File: src/rtl/rom_arbiter.sv
// rom_arbiter: round-robin arbiter for the two ports that share the program
// ROM read path (instruction fetch and data load). It grants at most one request
// per cycle, drives the ROM address and size, and captures the ROM data into a
// response slot for each port. Each slot has a valid/ready handshake. Misaligned
// and out-of-range requests return err=1 with zero data.
module rom_arbiter #(
  parameter int ADDR_W    = 32,
  parameter int ROM_WORDS = 256
) (
  input  logic              clk_i,
  input  logic              rst_ni,

  input  logic              if_req_i,
  input  logic [ADDR_W-1:0] if_addr_i,
  input  logic [1:0]        if_hb_i,
  output logic              if_gnt_o,
  output logic              if_rvalid_o,
  input  logic              if_rready_i,
  output logic [31:0]       if_rdata_o,
  output logic              if_err_o,

  input  logic              ld_req_i,
  input  logic [ADDR_W-1:0] ld_addr_i,
  input  logic [1:0]        ld_hb_i,
  output logic              ld_gnt_o,
  output logic              ld_rvalid_o,
  input  logic              ld_rready_i,
  output logic [31:0]       ld_rdata_o,
  output logic              ld_err_o,

  output logic [ADDR_W-1:0] rom_addr_o,
  output logic [1:0]        rom_hb_o,
  input  logic [31:0]       rom_rdata_i
);

  // Remembers which port won the last grant, so the other port wins the next tie.
  typedef enum logic {
    PORT_IF = 1'b0,
    PORT_LD = 1'b1
  } port_e;

  // First word index that is beyond the end of the ROM, at address width.
  localparam logic [ADDR_W-1:0] ROM_LIMIT = ADDR_W'(ROM_WORDS);

  port_e last_q;

  logic        if_rvalid_q;
  logic [31:0] if_rdata_q;
  logic        if_err_q;

  logic        ld_rvalid_q;
  logic [31:0] ld_rdata_q;
  logic        ld_err_q;

  logic if_elig;
  logic ld_elig;
  logic if_gnt;
  logic ld_gnt;

  logic              misaligned;
  logic              out_of_range;
  logic              req_err;
  logic [ADDR_W-1:0] word_idx;
  logic [31:0]       cap_data;

  // Byte accesses are never misaligned. A half access needs an even address.
  // A word access needs address bits [1:0] to be zero.
  function automatic logic is_misaligned(input logic [1:0] hb, input logic [1:0] lsb);
    logic bad;
    bad = 1'b0;
    if (hb == 2'b01) begin
      bad = lsb[0];
    end else if (hb[1]) begin
      bad = (lsb != 2'b00);
    end
    return bad;
  endfunction

  // A port is eligible when it requests and its slot is free or is draining this cycle.
  // On a tie, the port not named by last_q wins.
  always_comb begin
    if_elig = if_req_i && (!if_rvalid_q || if_rready_i);
    ld_elig = ld_req_i && (!ld_rvalid_q || ld_rready_i);
    if_gnt  = if_elig && (!ld_elig || (last_q == PORT_LD));
    ld_gnt  = ld_elig && (!if_elig || (last_q == PORT_IF));
  end

  // The granted port's request goes to the ROM. With no grant the ROM sees zero.
  always_comb begin
    rom_addr_o = '0;
    rom_hb_o   = 2'b00;
    if (if_gnt) begin
      rom_addr_o = if_addr_i;
      rom_hb_o   = if_hb_i;
    end else if (ld_gnt) begin
      rom_addr_o = ld_addr_i;
      rom_hb_o   = ld_hb_i;
    end
  end

  // Classify the granted request. An error response carries zero data, not ROM contents.
  always_comb begin
    word_idx     = {2'b00, rom_addr_o[ADDR_W-1:2]};
    misaligned   = is_misaligned(rom_hb_o, rom_addr_o[1:0]);
    out_of_range = (word_idx >= ROM_LIMIT);
    req_err      = misaligned || out_of_range;
    cap_data     = req_err ? 32'h0 : rom_rdata_i;
  end

  // Record the winner of each grant. The reset value LD makes IF win the first tie.
  always_ff @(posedge clk_i or negedge rst_ni) begin
    if (!rst_ni) begin
      last_q <= PORT_LD;
    end else if (if_gnt) begin
      last_q <= PORT_IF;
    end else if (ld_gnt) begin
      last_q <= PORT_LD;
    end
  end

  // IF response slot. A new grant overwrites the slot while it drains, so there is no bubble.
  always_ff @(posedge clk_i or negedge rst_ni) begin
    if (!rst_ni) begin
      if_rvalid_q <= 1'b0;
      if_rdata_q  <= 32'h0;
      if_err_q    <= 1'b0;
    end else if (if_gnt) begin
      if_rvalid_q <= 1'b1;
      if_rdata_q  <= cap_data;
      if_err_q    <= req_err;
    end else if (if_rvalid_q && if_rready_i) begin
      if_rvalid_q <= 1'b0;
    end
  end

  // LD response slot. It behaves the same way as the IF slot.
  always_ff @(posedge clk_i or negedge rst_ni) begin
    if (!rst_ni) begin
      ld_rvalid_q <= 1'b0;
      ld_rdata_q  <= 32'h0;
      ld_err_q    <= 1'b0;
    end else if (ld_gnt) begin
      ld_rvalid_q <= 1'b1;
      ld_rdata_q  <= cap_data;
      ld_err_q    <= req_err;
    end else if (ld_rvalid_q && ld_rready_i) begin
      ld_rvalid_q <= 1'b0;
    end
  end

  assign if_gnt_o    = if_gnt;
  assign if_rvalid_o = if_rvalid_q;
  assign if_rdata_o  = if_rdata_q;
  assign if_err_o    = if_err_q;

  assign ld_gnt_o    = ld_gnt;
  assign ld_rvalid_o = ld_rvalid_q;
  assign ld_rdata_o  = ld_rdata_q;
  assign ld_err_o    = ld_err_q;

endmodule

File: config.mk
export PLATFORM = asap7
export DESIGN_NAME = rom_arbiter
export DESIGN_NICKNAME = d
export VERILOG_FILES = /design/src/rtl/rom_arbiter.sv
export SDC_FILE = /design/constraint.sdc
export NUM_CORES = 1
export LEC_CHECK = 0
export BUFFER_PORTS_ARGS = -buffer_cell BUFx2_ASAP7_75t_R
export CAP_MARGIN = 15
export CORE_ASPECT_RATIO = 1.25
export CORE_MARGIN = 1
export CORE_UTILIZATION = 48
export CORNER = TC
export DETAILED_ROUTE_END_ITERATION = 12
export GPL_ROUTABILITY_DRIVEN = 0
export PLACE_DENSITY = 0.82
export SYNTH_ARGS = -nofsm -noshare
export SYNTH_HDL_FRONTEND = slang
export SYNTH_SLANG_ARGS = --single-unit
File: constraint.sdc
# times in ps, capacitances in fF
create_clock -name clk_i -period 470 [get_ports clk_i]
set_input_delay 23.5 -clock clk_i [delete_from_list [all_inputs] [get_ports clk_i]]
set_output_delay 23.5 -clock clk_i [all_outputs]
set_load 0.5 [all_outputs]
==> results of run 1 <==
==> path summary, 6_finish.rpt <==
path                                 startpoint        endpoint  slack [ps]  depth (start not counted)
max in group asynchronous                rst_ni  ld_rdata_o[24]         333                          4
min in group asynchronous                rst_ni   if_rdata_o[5]          13                          3
worst max-delay path                ld_rvalid_o   ld_rdata_o[1]          72                          8
worst min-delay path            rom_rdata_i[15]  if_rdata_o[15]           2                          3
worst max register to register      ld_rvalid_o   ld_rdata_o[1]          72                          8
worst min register to register         ld_err_o        ld_err_o          57                          1
==> sequential cells by signal, indices dropped and copies added, names as in the netlist <==
signal       cells
ld_err_o         1
if_err_o         1
ld_rvalid_o      1
if_rvalid_o      1
ld_rdata_o      32
if_rdata_o      32
last_q           1
==> where the power goes <==
group	switching, mW	internal, mW
Combinational	0.0678	0.0602
Clock	0.0676	0.0484
Sequential	0.00354	0.109
Total	0.139	0.218
==> metrics by stage <==
step	power, mW	util (%)	instance area, um^2	cells
final	0.357	66.7	75.8	739
after CTS	0.358	66.5	75.5	735
after global placement	0.240	64.4	73.1	712
after global routing	0.370	66.7	75.8	739
after floorplan	0.206	-	58.5	444
after detailed placement	0.242	64.4	73.1	712
==> tightest hold or removal path, cell delays in order <==
cell	delay, ps
BUFx2	16
AND2x2	19
AO32x1	22
==> repair_timing <==
item,CTS,global route
resized for setup,0,0
endpoints found under the hold margin,35,6
hold buffers,7,4
==> layer usage <==
layer,up-vias,wire [um]
M1,1799,-
M7,-,0
M6,0,0
M4,109,235
M2,2493,434
M5,0,97
M3,413,693
==> cells by family (layout without fill, tap and decap cells) <==
kind of cell,count (synthesis),count (layout),synth area share (%)
and+or+nand+nor,78,78,12.9
buffers and inverters,110,317,12.9
other,1,69,0.0788
DFF,69,69,47.1
AOI/OAI and AO/OA,118,118,27.0
==> cell usage in the layout, fill, tap and decap left out, types with 3 or more instances in the layout <==
cell type / netlist / layout
DFFASRHQNx1: 69 / 69
BUFx4: 0 / 9
AND2x2: 67 / 67
INVx1: 70 / 69
BUFx2: 27 / 220
AO22x1: 35 / 35
AO32x1: 24 / 24
BUFx3: 4 / 10
TIEHIx1: 1 / 69
AO32x2: 40 / 40
OR4x1: 8 / 8
OA21x2: 3 / 3
OAI21x1: 7 / 7
==> cell type report <==
| cell class | instances | area [um^2] | share of cell area [%] |
|---|---|---|---|
| clock inverters | 6 | 0.758 | 1.00 |
| multi-input cells | 196 | 22.1 | 29.2 |
| inverters | 71 | 3.13 | 4.14 |
| well taps | 88 | 2.57 | 3.39 |
| clock buffers | 10 | 1.09 | 1.44 |
| flip-flops and latches | 69 | 26.2 | 34.5 |
| repair buffers | 230 | 16.9 | 22.3 |
| tie cells | 69 | 3.02 | 3.98 |
==> metrics.md, run 1 <==
| Metric | Value |
|---|---|
| Status | `completed` |
| Via Count | `4,814` |
| Final nets | `around 750` |
| Post-synth ARST share | `between 90% and 100%` |
| Total CTS buffers | `9` |
| Core box area | `114 um^2` |
| Vias in the first global route | `a little under 5,000` |
| Syn Area/Cell | `around 0.15 um^2` |
| Slowest stage delay, CP | `slightly above 70 ps` |
| Pwr Density | `4710 nW/um^2` |
| Routed WL | `between 1 and 1.5 mm` |
| Largest net degree at the start of global routing | `67` |
| Initial Util | `between 40% and 50%` |
| Max-Slew Margin vs Limit | `53.7%` |
| Synth cell count leaders | `INVx1 (70), DFFASRHQNx1 (69), AND2x2 (67)` |
| Die area | `between 150 and 200 um^2` |
| CP required | `515 ps` |
| Yosys Warn Count | `1` |
| RSZ-0062 raised after global routing | `false` |
| Clk slew on worst S/H paths | `~23 ps` |
| Drt wl/cell | `~2.0 um` |
| Top_reg_cell synth | `DFFASRHQNx1` |
| Antenna cells | `0` |
| MaxCap Viol Count | `0` |
| Worst Path Buf+Inv | `3` |
| Leakage dissipation | `56.4 nW` |
| Post-CTS Repair Setup Buffers | `0` |
| IO Port Bufs | `around 210` |
| DP HPWL | `1.12 mm` |
| Clock sink count | `just under 70` |
| Fin. Hold Viols | `0` |
| Initial detailed-routing violation count | `between 80 and 90` |
| Post-Synthesis Cells | `about 380` |
| Antenna-violating nets left | `0` |
| IR Drop Worst-Case VDD | `around 1.6 mV` |
| Root buffer cell | `BUFx4` |
| Slowest stage cell on the critical path | `DFFASRHQNx1` |
| Worst-Skew Late Latency | `62 ps` |
| Sequential-to-total area share from yosys stat | `between 40% and 50%` |
| CP top delay family | `buffers and inverters` |
| H-tree Lvls | `3` |
| Die width | `between 10 and 15 um` |
| Cell Rows | `between 40 and 50` |
| Fin Hold WS | `between 2 and 2.5 ps` |
| Setup TNS | `0 ps` |
| Synthesized area | `around 56 um^2` |
| Residual DRC | `0` |
| Dpl ws | `approximately 80 ps` |
| Post-synth top area share | `47.1%` |
| Most numerous cell in the Yosys netlist | `INVx1` |
| CTS tree | `done` |
| Die Y | `~14 um` |
| Crit path launch type | `register` |
| Crit path cell chain | `OA21x2, OAI21x1, INVx2, BUFx3, OAI21x1, AND5x2, BUFx3, AO32x2` |
| # fillers | `between 600 and 700` |
| GRT M2 Usage | `between 20% and 30%` |
| Crit path kind | `reg2reg` |
| Slew Limit Fails | `0` |
| Grt peak-use layer | `M3` |
| Worst setup EP type | `register` |
| Fmax | `about 2.5 GHz` |
| Synth Register Bits | `69` |
| Clock skew | `approximately 4 ps` |
| I/O pin total | `210` |
| Min-Delay Path Class | `in2reg` |
| First-pass DRT Iterations | `3` |
| Final worst path period need | `roughly 400 ps` |
| Share of layout cells above drive strength 1 | `between 50% and 60%` |
| Max Root-Sink Buffers | `2` |
| Final Cycle Share | `between 80 and 90%` |
| Setup WS post-layout | `between 70 and 80 ps` |
| Area Overhead vs Synth | `36.5%` |
| All-Layer GR Usage | `a little over a tenth` |
| Critical path arrival | `between 400 and 500 ps` |
| Worst Tran Pin Value | `between 100 and 150 ps` |
| Worst-path maximum fanout | `36` |
| Largest area contributor in the netlist | `DFFASRHQNx1` |
| Vias/cell | `~6.5` |
| Netlist cell types | `23` |
| Final setup viols | `0` |
| M3 usage | `a little over a fifth` |
| Synth area leaders | `DFFASRHQNx1 (47%), AND2x2 (11%), AO32x2 (9.5%)` |
| First-pass GRT wire length | `around 2.3 mm` |
| M4 GRT Util | `under 10%` |
| GRT overflow | `0` |
Power figures use the tool's default switching activity.
==> run 2, diff against run 1 <==
--- a/config.mk
+++ b/config.mk
@@ -5,15 +5,16 @@
 export SDC_FILE = /design/constraint.sdc
 export NUM_CORES = 1
 export LEC_CHECK = 0
+export ABC_AREA = 1
 export BUFFER_PORTS_ARGS = -buffer_cell BUFx2_ASAP7_75t_R
 export CAP_MARGIN = 15
 export CORE_ASPECT_RATIO = 1.25
 export CORE_MARGIN = 1
-export CORE_UTILIZATION = 48
+export CORE_UTILIZATION = 51
 export CORNER = TC
 export DETAILED_ROUTE_END_ITERATION = 12
 export GPL_ROUTABILITY_DRIVEN = 0
-export PLACE_DENSITY = 0.82
+export PLACE_DENSITY = 0.83
 export SYNTH_ARGS = -nofsm -noshare
 export SYNTH_HDL_FRONTEND = slang
 export SYNTH_SLANG_ARGS = --single-unit
==> constraint.sdc (replaced) <==
# times in ps, capacitances in fF
create_clock -name clk_i -period 389 [get_ports clk_i]
set_input_delay 19.45 -clock clk_i [delete_from_list [all_inputs] [get_ports clk_i]]
set_output_delay 19.45 -clock clk_i [all_outputs]
set_load 0.5 [all_outputs]
==> metrics.md, run 2 <==
| Metric | Value |
|---|---|
| Status | `completed` |
| Die width | `12.3 um (+6.1%)` |
| Largest area contributor in the netlist | `DFFASRHQNx1` |
| Netlist cell types | `22 (-4.3%)` |
| Area occupied by multi-input gates | `32.4 um^2 (+46%)` |
| Worst-path maximum fanout | `34 (-5.6%)` |
| Cell Rows | `47 (+6.8%)` |
| Most frequent cells in the layout | `BUFx2 (252), INVx1 (135), DFFASRHQNx1 (69), TIEHIx1 (69), AOI21x1 (68)` |
| Clock skew | `3.47 ps (-0.542 ps)` |
| Commonest non-fill, non-tap cell in the layout | `BUFx2` |
| Sequential-to-total area share from yosys stat | `38.4% (-8.7 points)` |
| Total CTS buffers | `9 (unchanged)` |
| MaxCap Viol Count | `0 (unchanged)` |
| H-tree Lvls | `3 (unchanged)` |
| Core box area | `130 um^2 (+15%)` |
| First-pass DRT Iterations | `3 (unchanged)` |
| Worst setup EP type | `primary output` |
| Final worst path period need | `approximately 370 ps` |
| Final nets | `917 (+22%)` |
| Via Count | `5,249 (+9.0%)` |
| Max-Slew Margin vs Limit | `62.9% (+9.2 points)` |
| Syn Area/Cell | `0.139 um^2 (-5.9%)` |
| Pwr Density | `7820 nW/um^2 (+66%)` |
| Fmax | `~2.7 GHz` |
| Share of layout cells above drive strength 1 | `48.0% (-7.6 points)` |
| Seq. cell area | `26.2 um^2 (unchanged)` |
| Clock power frac | `20.4% (-12 points)` |
| Yosys Warn Count | `1 (unchanged)` |
| Die Y | `14.9 um (+6.4%)` |
| M3 Wirelength | `825 um (+19%)` |
| CP required | `370 ps (-145 ps)` |
| Synth Register Bits | `69 (unchanged)` |
| Fin. Hold Viols | `0 (unchanged)` |
| Leakage dissipation | `61.4 nW (+8.8%)` |
| Final Cycle Share | `96.0%` |
| Top_reg_cell synth | `DFFASRHQNx1` |
| Vias/cell | `5.77 (-11%)` |
| Clk slew on worst S/H paths | `22 ps (-2 ps)` |
| Largest net degree at the start of global routing | `43 (-36%)` |
| Cell Count, Final, Fillers Out | `909 (+23%)` |
| Synth area leaders | `DFFASRHQNx1 (38%), NAND3x2 (13%), AOI21x1 (12%)` |
| Post-Synthesis Cells | `490 (+30%)` |
| Post-synth ARST share | `100% (unchanged)` |
| I/O pin total | `210 (unchanged)` |
| Clock sink count | `69 (unchanged)` |
| WL M2 | `490 um (+13%)` |
| Post-CTS Repair Setup Buffers | `0 (unchanged)` |
| # fillers | `616 (-1.9%)` |
| Slew Limit Fails | `0 (unchanged)` |
| DP HPWL | `1.29 mm (+15%)` |
| Residual DRC | `0 (unchanged)` |
| Setup WS post-layout | `15.4 ps (-56.2 ps)` |
| Vias in the first global route | `5,492 (+13%)` |
| Fin Hold WS | `4.00 ps (+1.97 ps)` |
| Setup TNS | `0 ps (unchanged)` |
| Placed Cells | `854 (+20%)` |
| Worst-Skew Late Latency | `61 ps (about the same)` |
| Drt wl/cell | `1.80 um (-8.8%)` |
| Worst Tran Pin Value | `119 ps (-29.4 ps)` |
| Dpl ws | `32.4 ps (-46.5 ps)` |
| Switching part of the total | `34.8% (-4.2 points)` |
| Crit path kind | `reg2out` |
| Pint | `473 uW (+120%)` |
| Area Overhead vs Synth | `36.2%` |
| IO Port Bufs | `209 (unchanged)` |
| First-pass GRT wire length | `2.64 mm (+15%)` |
| Critical path arrival | `354 ps (-89 ps)` |
| Root buffer cell | `BUFx4` |
| CTS tree | `done` |
| RSZ-0062 raised after global routing | `false` |
| All-Layer GR Usage | `11.1% (+0.19 points)` |
| Most numerous cell in the Yosys netlist | `INVx1` |
| Combinational Power Share | `42.8% (+6.9 points)` |
| Min-Delay Path Class | `in2reg` |
| M4 routed WL | `227 um (-3.4%)` |
| Final setup viols | `0 (unchanged)` |
| Initial detailed-routing violation count | `64 (-27%)` |
| Max Root-Sink Buffers | `2 (unchanged)` |
| Synth cell count leaders | `INVx1 (137), DFFASRHQNx1 (69), AOI21x1 (68)` |
| Post-synth top area share | `38.4% (-8.7 points)` |
| Routed WL | `1.64 mm (+12%)` |
| Initial Util | `52.3% (+3.4 points)` |
| Synthesized area | `68.1 um^2 (+23%)` |
| Register share of total power | `36.8% (+5.2 points)` |
| Switching pwr | `252 uW (+81%)` |
| Antenna cells | `0 (unchanged)` |
| Die area | `184 um^2 (+13%)` |
| GRT overflow | `0 (unchanged)` |
| IR Drop Worst-Case VDD | `3.15 mV (+98%)` |
| Antenna-violating nets left | `0 (unchanged)` |
| Crit path launch type | `register` |
[run 2: changes by cell type after synthesis, moves of 3 or more]
cell | before | now
OAI22x1 | 0 | 14
NAND3x2 | 0 | 30
BUFx2 | 27 | 14
AOI21x1 | 1 | 68
NAND2x1 | 0 | 10
AO32x2 | 40 | 0
NOR2x1 | 0 | 42
AO22x1 | 35 | 8
NOR2x2 | 0 | 3
AO32x1 | 24 | 0
INVx1 | 70 | 137
OR4x1 | 8 | 0
[run 2: critical path, stage by stage (launching register included)]
cell and delay [ps]:
DFFASRHQNx1 73, INVx3 16, AOI21x1 16, OAI21x1 16, BUFx4f 49, INVx3 43, BUFx6f 43, BUFx2 29
[run 2: metrics by stage]
stage	total power [mW]	utilization, %	area [um^2]
floorplan	0.462	-	71.0
global placement	0.571	67.6	88.0
detailed placement	0.576	67.6	88.0
CTS	0.729	71.2	92.7
global route	0.753	71.2	92.7
finish	0.726	71.2	92.7
[run 2: kinds of logic (layout without fill, tap and decap cells)]
group           after synthesis  after routing  share of synthesized area [%]
compound gates               98             98                           17.5
buf+inv                     165            422                           13.9
simple gates                157            157                           30.1
flops                        69             69                           38.4
other cells                   1             69                         0.0643
[run 2: power by group through the flow]
stage	sequential [mW]	combinational [mW]	clock [mW]
global route	0.270	0.327	0.156
finish	0.267	0.310	0.148
CTS	0.267	0.312	0.149
global placement	0.271	0.300	0
floorplan	0.267	0.195	0
detailed placement	0.272	0.304	0
[run 2: timing repair]
| action | 4_1_cts | 5_1_grt |
|---|---|---|
| pin swaps | 0 | 0 |
| hold endpoints to repair | 94 | 0 |
| endpoints found under the setup margin | 5 | 10 |
| hold buffers | 40 | 0 |
| gates resized for setup | 2 | 5 |
| cloned | 0 | 0 |
[run 2: final cells by class]
| type | count | area share [%] |
|---|---|---|
| clock buffers | 15 | 1.86 |
| repair buffers | 268 | 22.1 |
| inverters | 139 | 6.68 |
| multi-input cells | 255 | 34.9 |
| well taps | 94 | 2.96 |
| tie cells | 69 | 3.25 |
| flip-flops and latches | 69 | 28.2 |
[run 2: path summary, 6_finish.rpt]
kind | end | start | slack, ps | depth (start not counted)
worst max-delay path | ld_gnt_o | ld_rvalid_o | 15 | 7
worst min-delay path | ld_rdata_o[11] | rom_rdata_i[11] | 4 | 4
worst max register to register | ld_rdata_o[9] | ld_rvalid_o | 22 | 13
worst min register to register | ld_rdata_o[17] | ld_rdata_o[17] | 70 | 2
max in group asynchronous | ld_rvalid_o | rst_ni | 310 | 5
min in group asynchronous | last_q | rst_ni | 22 | 5
[run 2: layer usage]
metal  vias to the layer above  global-route usage, %  part of all wire (%)
M3                         398                   23.4                    50
M7                           -                      0                     0
M1                        2004                      -                     -
M6                           0                      0                     0
M2                        2740                   20.7                    30
M4                         107                   5.37                    14
M5                           0                   5.01                   5.8
==> run 3, diff against run 2 <==
--- a/config.mk
+++ b/config.mk
@@ -14,7 +14,7 @@
 export CORNER = TC
 export DETAILED_ROUTE_END_ITERATION = 12
 export GPL_ROUTABILITY_DRIVEN = 0
-export PLACE_DENSITY = 0.83
+export PLACE_DENSITY = 0.8
 export SYNTH_ARGS = -nofsm -noshare
 export SYNTH_HDL_FRONTEND = slang
 export SYNTH_SLANG_ARGS = --single-unit
==> metrics.md, run 3 (synthesis gave the netlist of run 2 again) <==
| Metric | Value |
|---|---|
| Root buffer cell | `BUFx4` |
| Max Root-Sink Buffers | `2 (unchanged)` |
| Slew Limit Fails | `0 (unchanged)` |
| Crit path launch type | `register` |
| WL M2 | `509 um (+3.9%)` |
| Slowest stage cell on the critical path | `DFFASRHQNx1` |
| Clock sink count | `69 (unchanged)` |
| Antenna-violating nets left | `0 (unchanged)` |
| Via Count | `5,246 (-0.057%)` |
| Vias in the first global route | `5,368 (-2.3%)` |
| Leakage dissipation | `60.5 nW (-1.5%)` |
| M3 Wirelength | `807 um (-2.2%)` |
| Initial detailed-routing violation count | `77 (+20%)` |
| Share of layout cells above drive strength 1 | `47.7% (-0.26 points)` |
| Most frequent cells in the layout | `BUFx2 (251), INVx1 (135), DFFASRHQNx1 (69), TIEHIx1 (69), AOI21x1 (68)` |
| Routed WL | `1.65 mm (+0.43%)` |
| Clock skew | `3.40 ps (-0.0716 ps)` |
| Die Y | `14.9 um (unchanged)` |
| Die area | `184 um^2 (unchanged)` |
| Residual DRC | `0 (unchanged)` |
| Min-Delay Path Class | `in2reg` |
| Overall power | `722 uW (-0.55%)` |
| CTS tree | `done` |
| Slowest stage delay, CP | `74 ps (about the same)` |
| IO Port Bufs | `209 (unchanged)` |
| Cell Rows | `47 (unchanged)` |
| Area Overhead vs Synth | `35.5%` |
| Core Util, Final | `70.8% (-0.39 points)` |
| Largest net degree at the start of global routing | `36 (-16%)` |
| Worst-path maximum fanout | `34 (unchanged)` |
| DP HPWL | `1.30 mm (+1.5%)` |
| Core box area | `130 um^2 (unchanged)` |
| RSZ-0062 raised after global routing | `false` |
| First-pass GRT wire length | `2.64 mm (about the same)` |
| First-pass DRT Iterations | `4 (+1)` |
| Crit path kind | `reg2out` |
| Status | `completed` |
| Cell Count, Final, Fillers Out | `905 (-0.44%)` |
| Commonest non-fill, non-tap cell in the layout | `BUFx2` |
| MaxCap Viol Count | `0 (unchanged)` |
| Pwr Density | `7820 nW/um^2 (about the same)` |
| Die width | `12.3 um (unchanged)` |
| IR Drop Worst-Case VDD | `3.16 mV (+0.46%)` |
| Critical path arrival | `352 ps (-3 ps)` |
| Max-Slew Margin vs Limit | `66.2% (+3.3 points)` |
| Top Metal Used | `M5` |
| Antenna cells | `0 (unchanged)` |
| Fmax | `2.69 GHz (+0.69%)` |
| Final nets | `913 (-0.44%)` |
| GRT overflow | `0 (unchanged)` |
| Vias/cell | `5.80 (+0.38%)` |
| Initial Util | `52.3% (unchanged)` |
| Fin. Hold Viols | `0 (unchanged)` |
| Final worst path period need | `371 ps (-2.55 ps)` |
| Post-CTS Repair Setup Buffers | `0 (unchanged)` |
| Worst Tran Pin Value | `108 ps (-10.5 ps)` |
| Final setup viols | `0 (unchanged)` |
| Worst setup EP type | `primary output` |
| CP required | `370 ps (about the same)` |
| Drt wl/cell | `1.82 um (+0.87%)` |
| Fin Hold WS | `4.52 ps (+0.522 ps)` |
| Placed Cells | `851 (-0.35%)` |
| All-Layer GR Usage | `11.2% (+0.040 points)` |
| Final Cycle Share | `95.4% (-0.66 points)` |
| H-tree Lvls | `3 (unchanged)` |
| Crit path cell chain | `INVx3, AOI21x1, OAI21x1, BUFx4f, INVx6, BUFx3, BUFx2` |
| M4 routed WL | `242 um (+6.6%)` |
| I/O pin total | `210 (unchanged)` |
| Clk slew on worst S/H paths | `21 ps (about the same)` |
| Setup TNS | `0 ps (unchanged)` |
| Total CTS buffers | `9 (unchanged)` |
| Worst-Skew Late Latency | `61 ps (about the same)` |
-- run 3: cell types whose count changed in the layout (fill, tap and decap cells not counted), sizes merged --
cell / previous run / this run
BUF: 283 / 279
-- run 3: routing by layer --
metal,vias up,track usage [%]
M7,-,0
M6,0,0
M5,0,4.36
M4,93,6.18
M3,393,22.8
M2,2766,21.4
M1,1994,-
-- run 3: area by class of cell --
cell class / instances / area (um^2)
clock buffers: 15 / 1.72
fillers: 667 / 38.0
inverters: 139 / 6.27
multi-input cells: 255 / 32.4
flip-flops and latches: 69 / 26.2
well taps: 94 / 2.74
tie cells: 69 / 3.02
repair buffers: 264 / 19.9
-- run 3: through the flow --
stage,setup slack [ps],instance area (um^2)
global route,4.15,92.2
global placement,30.1,87.5
floorplan,54.2,71.0
detailed placement,23.0,87.5
finish,17.9,92.2
CTS,3.85,92.0
-- run 3: path summary, 6_finish.rpt --
check | endpoint | cells past startpoint | start | slack, ps
worst max-delay path | ld_gnt_o | 7 | ld_rvalid_o | 18
worst max register to register | ld_err_o | 13 | ld_rvalid_o | 23
min in group asynchronous | ld_rdata_o[16] | 4 | rst_ni | 9
max in group asynchronous | if_rdata_o[4] | 4 | rst_ni | 333
worst min register to register | ld_rdata_o[2] | 2 | ld_rdata_o[2] | 70
worst min-delay path | ld_rdata_o[2] | 4 | rom_rdata_i[2] | 5
-- run 3: what timing repair did --
item                                    CTS  global route
hold endpoints to repair                 86             2
resized for setup                         5             5
hold buffers                             37             2
endpoints found under the setup margin    9             8
-- run 3: worst max-delay path, delay by kind of cell (launching register included) --
kind / cells / cell delay (ps)
AOI/OAI and AO/OA: 2 / 32
DFF: 1 / 74
buffers and inverters: 5 / 174
-- run 3: power by group --
group	internal (mW)	switching, mW	total, mW	leakage (nW)
Sequential	0.241	0.0257	0.267	12.1
Clock	0.0789	0.0683	0.147	2.13
Combinational	0.151	0.156	0.308	46.2
